`config.mk`:
```
export PLATFORM = ihp-sg13g2
export DESIGN_NAME = ram_port_arbiter
export DESIGN_NICKNAME = d
export VERILOG_FILES = /design/src/rtl/ram_arb_pkg.sv /design/src/rtl/ram_arb_rdpipe.sv /design/src/rtl/ram_port_arbiter.sv
export SDC_FILE = /design/constraint.sdc
export NUM_CORES = 1
export LEC_CHECK = 0
export ABC_AREA = 1
export BUFFER_PORTS_ARGS = -buffer_cell sg13g2_buf_2
export CORE_MARGIN = 20
export CORE_UTILIZATION = 30
export CTS_CLUSTER_DIAMETER = 120
export DETAILED_ROUTE_END_ITERATION = 6
export PLACE_DENSITY_LB_ADDON = 0.3
export SYNTH_ARGS = -nofsm -noshare
export SYNTH_HDL_FRONTEND = slang
export SYNTH_SLANG_ARGS = --single-unit
```
`constraint.sdc`:
```
create_clock -name clk -period 0.8 [get_ports clk]
set_input_delay 0.04 -clock clk [delete_from_list [all_inputs] [get_ports clk]]
set_output_delay 0.04 -clock clk [all_outputs]
set_load 0.05 [all_outputs]
```
`src/rtl/ram_arb_pkg.sv`:
```
// Shared types and reset values for the RAM port arbiter.
package ram_arb_pkg;

    typedef enum logic [1:0] {
        ARB_IDLE = 2'd0,
        ARB_WR   = 2'd1,
        ARB_RD   = 2'd2
    } arb_state_e;

    typedef enum logic {
        OWN_WR = 1'b0,
        OWN_RD = 1'b1
    } arb_owner_e;

    localparam arb_state_e ARB_STATE_RST = ARB_IDLE;
    // Remembering the reader as last owner lets the writer win the first contention.
    localparam arb_owner_e ARB_OWNER_RST = OWN_RD;

    localparam int ARB_BURST_CNT_MIN_W = 3;

    // Width of the burst counter: enough for MAX_BURST, never below three bits.
    function automatic int burst_cnt_width(input int max_burst);
        int w;
        w = $clog2(max_burst + 1);
        return (w < ARB_BURST_CNT_MIN_W) ? ARB_BURST_CNT_MIN_W : w;
    endfunction

endpackage

```
`src/rtl/ram_arb_rdpipe.sv`:
```
// Read-return tracker: a RD_LAT+1 deep shift pipe of {valid, err} that lines
// up each accepted read with the cycle its RAM data appears.
module ram_arb_rdpipe #(
    parameter int RD_LAT = 1
) (
    input  logic clk,
    input  logic rst_n,
    input  logic push_valid,
    input  logic push_err,
    output logic rd_valid,
    output logic rd_err
);

    localparam int PIPE_D = RD_LAT + 1;

    logic [PIPE_D-1:0] valid_q;
    logic [PIPE_D-1:0] err_q;

    // Shift one stage per cycle; reset drops every read still in flight.
    always_ff @(posedge clk or negedge rst_n) begin
        if (!rst_n) begin
            valid_q <= '0;
            err_q   <= '0;
        end else begin
            valid_q <= {valid_q[PIPE_D-2:0], push_valid};
            err_q   <= {err_q[PIPE_D-2:0], push_valid & push_err};
        end
    end

    assign rd_valid = valid_q[PIPE_D-1];
    assign rd_err   = valid_q[PIPE_D-1] & err_q[PIPE_D-1];

endmodule

```
`src/rtl/ram_port_arbiter.sv`:
```
// Round-robin arbiter sharing one single-port synchronous RAM between a write
// client and a read client. Commands are registered, out-of-range addresses are
// accepted but flagged, read data returns after a fixed tracked latency.
// Optional feature: define RAM_ARB_BURST_EN to let the owner keep the grant for
// up to MAX_BURST consecutive cycles while it keeps requesting.
module ram_port_arbiter
    import ram_arb_pkg::*;
#(
    parameter int DATA_W    = 8,
    parameter int ADDR_W    = 4,
    parameter int DEPTH     = 16,
    parameter int RD_LAT    = 1,
    parameter int MAX_BURST = 4
) (
    input  logic              clk,
    input  logic              rst_n,
    input  logic              wr_req,
    input  logic [ADDR_W-1:0] wr_addr,
    input  logic [DATA_W-1:0] wr_data,
    output logic              wr_gnt,
    output logic              wr_err,
    input  logic              rd_req,
    input  logic [ADDR_W-1:0] rd_addr,
    output logic              rd_gnt,
    output logic              rd_valid,
    output logic [DATA_W-1:0] rd_data,
    output logic              rd_err,
    output logic              mem_en,
    output logic              mem_we,
    output logic [ADDR_W-1:0] mem_addr,
    output logic [DATA_W-1:0] mem_wdata,
    input  logic [DATA_W-1:0] mem_rdata
);

    // One extra bit so DEPTH == 2**ADDR_W is representable.
    localparam logic [ADDR_W:0] DEPTH_L = (ADDR_W + 1)'(DEPTH);

    arb_state_e state_q, state_d;
    arb_owner_e last_owner_q, last_owner_d;
    arb_owner_e prev_owner;
    logic       wr_in_range;
    logic       rd_in_range;
    logic       keep_owner;

    assign wr_in_range = ({1'b0, wr_addr} < DEPTH_L);
    assign rd_in_range = ({1'b0, rd_addr} < DEPTH_L);

    // A grant last cycle names the owner directly; after an idle gap the
    // remembered last owner decides who yields.
    assign prev_owner = (state_q == ARB_WR) ? OWN_WR :
                        (state_q == ARB_RD) ? OWN_RD : last_owner_q;

`ifdef RAM_ARB_BURST_EN
    localparam int              CNT_W   = burst_cnt_width(MAX_BURST);
    localparam logic [CNT_W-1:0] CNT_MAX = CNT_W'(MAX_BURST);

    logic [CNT_W-1:0] burst_cnt_q;
    logic             same_owner;

    assign same_owner = (wr_gnt && state_q == ARB_WR) || (rd_gnt && state_q == ARB_RD);
    assign keep_owner = (state_q != ARB_IDLE) && (burst_cnt_q < CNT_MAX);

    // Count consecutive grants of the current owner, saturating at MAX_BURST.
    always_ff @(posedge clk or negedge rst_n) begin
        if (!rst_n) begin
            burst_cnt_q <= '0;
        end else if (wr_gnt || rd_gnt) begin
            if (!same_owner) begin
                burst_cnt_q <= CNT_W'(1);
            end else if (burst_cnt_q != CNT_MAX) begin
                burst_cnt_q <= burst_cnt_q + CNT_W'(1);
            end
        end else begin
            burst_cnt_q <= '0;
        end
    end
`else
    // Without burst support the owner never keeps the grant under contention.
    assign keep_owner = 1'b0 && (MAX_BURST > 1);
`endif

    // Grant selection and next owner/state: lone requester wins, contention alternates.
    always_comb begin
        wr_gnt       = 1'b0;
        rd_gnt       = 1'b0;
        state_d      = ARB_IDLE;
        last_owner_d = last_owner_q;
        if (wr_req && !rd_req) begin
            wr_gnt = 1'b1;
        end else if (rd_req && !wr_req) begin
            rd_gnt = 1'b1;
        end else if (wr_req && rd_req) begin
            if (keep_owner) begin
                wr_gnt = (prev_owner == OWN_WR);
                rd_gnt = (prev_owner == OWN_RD);
            end else begin
                wr_gnt = (prev_owner == OWN_RD);
                rd_gnt = (prev_owner == OWN_WR);
            end
        end
        if (wr_gnt) begin
            state_d      = ARB_WR;
            last_owner_d = OWN_WR;
        end else if (rd_gnt) begin
            state_d      = ARB_RD;
            last_owner_d = OWN_RD;
        end
    end

    // Arbiter state register.
    always_ff @(posedge clk or negedge rst_n) begin
        if (!rst_n) begin
            state_q      <= ARB_STATE_RST;
            last_owner_q <= ARB_OWNER_RST;
        end else begin
            state_q      <= state_d;
            last_owner_q <= last_owner_d;
        end
    end

    // Registered RAM command, issued the cycle after acceptance for one cycle only.
    always_ff @(posedge clk or negedge rst_n) begin
        if (!rst_n) begin
            mem_en    <= 1'b0;
            mem_we    <= 1'b0;
            mem_addr  <= '0;
            mem_wdata <= '0;
            wr_err    <= 1'b0;
        end else begin
            mem_en <= (wr_gnt && wr_in_range) || (rd_gnt && rd_in_range);
            mem_we <= wr_gnt && wr_in_range;
            wr_err <= wr_gnt && !wr_in_range;
            if (wr_gnt) begin
                mem_addr  <= wr_addr;
                mem_wdata <= wr_data;
            end else if (rd_gnt) begin
                mem_addr  <= rd_addr;
            end
        end
    end

    ram_arb_rdpipe #(
        .RD_LAT (RD_LAT)
    ) u_rdpipe (
        .clk        (clk),
        .rst_n      (rst_n),
        .push_valid (rd_gnt),
        .push_err   (!rd_in_range),
        .rd_valid   (rd_valid),
        .rd_err     (rd_err)
    );

    assign rd_data = (rd_valid && !rd_err) ? mem_rdata : '0;

endmodule

```
==> impl_metrics.csv <==
group,metric,value,unit
job,maxCapViolCount,0,
worst_setup_path,crit_path_end_kind,"primary output",
clock_network,tritoncts,"built",
final_layout,design_area,0.002420,mm²
clock_network,clock_sinks,17,
worst_hold_path,holdCritPathClass,"input pin to register",
sta,drv_fanout,0,
outcome,status,"finished with violations",
drt,dr_wl_metal3,1.868,mm
synthesis,synth_flop_cell,"dfrbpq_1",
synthesis,synth_area_per_cell,14.96,µm²
power_and_ir_drop,total_power,2263,µW
drt,drc_errors,0,
synthesis,ys_top_cells_by_count,"nand2_1 (25), inv_1 (21), dfrbpq_1 (17)",
sta,fin_crit,0.8989,ns
power_and_ir_drop,vdd_ir_drop_max,0.01005,V
clock_network,cts_root_buffer,"buf_2",
floorplanning,core_area,0.004442,mm²
clock_network,clock_latency,0.19,ns
synthesis,synth.top_cells.by_area,"dfrbpq_1 (57%), nand2_1 (13%), inv_1 (7.9%)",
worst_setup_path,worstPathCellList,"inv_2 -> a21oi_2 -> nand2_2 -> nand2_2 -> buf_1 -> buf_8 -> inv_8 -> buf_16",
clock_network,clkTransAtPathRegs,0.05,ns
worst_setup_path,critPathKind,"register to primary output",
sta,min_period_over_period,1.124,
clock_network,cts_hold_buf,0,
synthesis,syn_inst,97,
drt,wl_metal2,2.065,mm
global_routing,overflow,0,
placed_design,numPortBuffers,52,
global_routing,grt_max_degree,9,
synthesis,netlist_area,0.001452,mm²
sta,worst_slack,-0.09889,ns
global_routing,grt_use_metal3,0.07713,
clock_network,clockBufferDepth,2,
worst_setup_path,critPathLaunchType,"register",
final_layout,layout.nets,201,
global_routing,grt_busiest_layer,"Metal2",
final_layout,layout-drive-gt1-share,0.4713,
global_routing,antenna_found_initial,0,
final_layout,area_growth,66.75,%
global_routing,grt_pass1_wl,5.932,mm
clock_network,cts_buffers,5,
worst_setup_path,arrival,0.86,ns
synthesis,synth_top_area_frac,0.5738,
sta,slew_headroom,0.9443,
sta,max_freq,1112,MHz
power_and_ir_drop,cellPowerDensity,935.1,mW/mm²
floorplanning,die_h,109.6,µm
worst_setup_path,worst-endpoint-required,0.76,ns
floorplanning,die_x,109.6,µm
global_routing,track_usage,0.04558,
worst_setup_path,path_delay_family,"buffers and inverters",
sta,setup_viol,15,
outcome,violations,"setup timing",
synthesis,ys_ff_latch,17,
drt,vias_per_cell,4.420,
sta,rsz0062_at_grt,"true",
synthesis,synth_top_cell_by_area,"dfrbpq_1",
floorplanning,initial_core_util,0.3268,
sta,finalClockSkew,0.006781,ns
drt,wl_per_cell,22.71,µm
final_layout,nFillCells,259,
floorplanning,ioPinCount,55,
global_routing,grt_util_metal2,0.1090,
floorplanning,rows,17,
global_routing,grt_use_metal4,0,
power_and_ir_drop,leakagePower,0.1473,µW
drt,postRouteWirelength,3.952,mm
placed_design,place_area,0.001969,mm²
drt,dr_wl_metal4,18,µm
worst_setup_path,max_stage_delay,0.21,ns
worst_setup_path,slowest_stage,"dfrbpq_2",
floorplanning,dieArea,0.01200,mm²
placed_design,post-dp-hpwl,3.075,mm
sta,fin_tns_setup,-0.9559,ns
synthesis,synth_cell_types,13,
drt,drtIter0Drc,18,
sta,hold_viol,0,
floorplanning,nWellTaps,0,
clock_network,h-tree-depth,2,
final_layout,n_antenna_cell,0,
global_routing,grt_pass1_vias,835,
final_layout,stdcell_count,174,
drt,route.vias.total,769,
synthesis,yosys_warnings,1,
worst_setup_path,worst-path-max-fanout,3,
worst_setup_path,cp.buffers_inverters,5,
synthesis,yosysMostFrequentCell,"nand2_1",
placed_design,place_congestion,0.5948,
sta,final_max_slew_viol_count,0,
drt,drt-pass1-iter-count,4,
synthesis,yosysSeqAreaShare,0.5738,
sta,tightest_slew,0.1397,ns
placed_design,placed_cells,155,
worst_setup_path,crit_top_cell,"nand2_2",
drt,ant_nets,0,
## cell usage in the layout (no fill, tap or decap), drive strengths merged
master and n:
a21oi 1, nor2 1, o21ai 9, nand3 8, dfrbpq 17, buf 77, tielo 2, nor2b 3
inv 26, nand2 30
## logic make-up (layout without fill, tap and decap cells)
logic type | Yosys count | after routing | synth area share
AOI/OAI and AO/OA | 10 | 10 | 0.06625
buffers and inverters | 27 | 103 | 0.1188
DFF | 17 | 17 | 0.5738
other | 1 | 2 | 0.005000
and+or+nand+nor | 42 | 42 | 0.2363
## worst paths after layout
| check | startpoint | to | slack [ns] | cells past startpoint |
|---|---|---|---|---|
| setup / recovery | state_q[1] | rd_gnt | -0.1 | 8 |
| hold / removal | wr_data[0] | mem_wdata[0] | 0.03 | 3 |
| setup reg to reg | state_q[1] | mem_addr[1] | -0.09 | 9 |
| hold reg to reg | state_q[1] | u_rdpipe.valid_q[1] | 0.24 | 0 |
| max in group asynchronous | rst_n | mem_wdata[2] | 0.50 | 2 |
| min in group asynchronous | rst_n | mem_addr[2] | 0.09 | 1 |
## sequential cells by signal, indices dropped and copies added (netlist names)
name,flops
mem_wdata,8
mem_addr,4
state_q,2
last_owner_q,1
mem_en,1
u_rdpipe.valid_q,1
## what timing repair did
item / in CTS / in global routing
endpoints found under the setup margin: 18 / 22
setup buffers: 10 / 1
resized for setup: 18 / 22
pin swaps: 1 / 2
hold endpoints to repair: 0 / 0
## metrics by stage
stage / util / setup slack (ns) / hold WS [ns]
3_5_place_dp: 0.4432 / 0.001711 / 0.2175
6_report: 0.5449 / -0.09889 / 0.02686
4_1_cts: 0.4996 / -0.09395 / 0.02450
3_3_place_gp: 0.4432 / 0.01698 / 0.2123
5_1_grt: 0.5449 / -0.1626 / 0.01651
2_1_floorplan: - / -0.006464 / 0.1138
## routing by layer
layer	share of wire	vias up
Metal5	0	-
Metal4	0.0046	0
Metal3	0.47	4
Metal2	0.52	313
Metal1	-	452
## layout make-up
type                    count  area [µm²]  share of cell area
clock buffers               5       45.36             0.01874
clock inverters             3       16.33            0.006747
inverters                  23       156.0             0.06447
multi-input cells          52       439.1              0.1814
flip-flops and latches     17       838.3              0.3463
tie cells                   2       14.52            0.005997
repair buffers             72       910.8              0.3763
## power by group
| group | switching, µW | internal (µW) | total (µW) |
|---|---|---|---|
| Sequential | 32.6 | 1260 | 1290 |
| Combinational | 378 | 264 | 642 |
| Clock | 197 | 136 | 333 |
| Total | 608 | 1660 | 2260 |
## worst register-to-register path, stage by stage, from the launching register on
cell and delay (ns):
dfrbpq_2 0.21, inv_2 0.04, a21oi_2 0.06, nand2_2 0.05, nand2_2 0.04, buf_1 0.09
buf_8 0.09, buf_2 0.09, nand3_1 0.07, nand3_1 0.05
No activity file was read; power rests on OpenSTA's default activity.
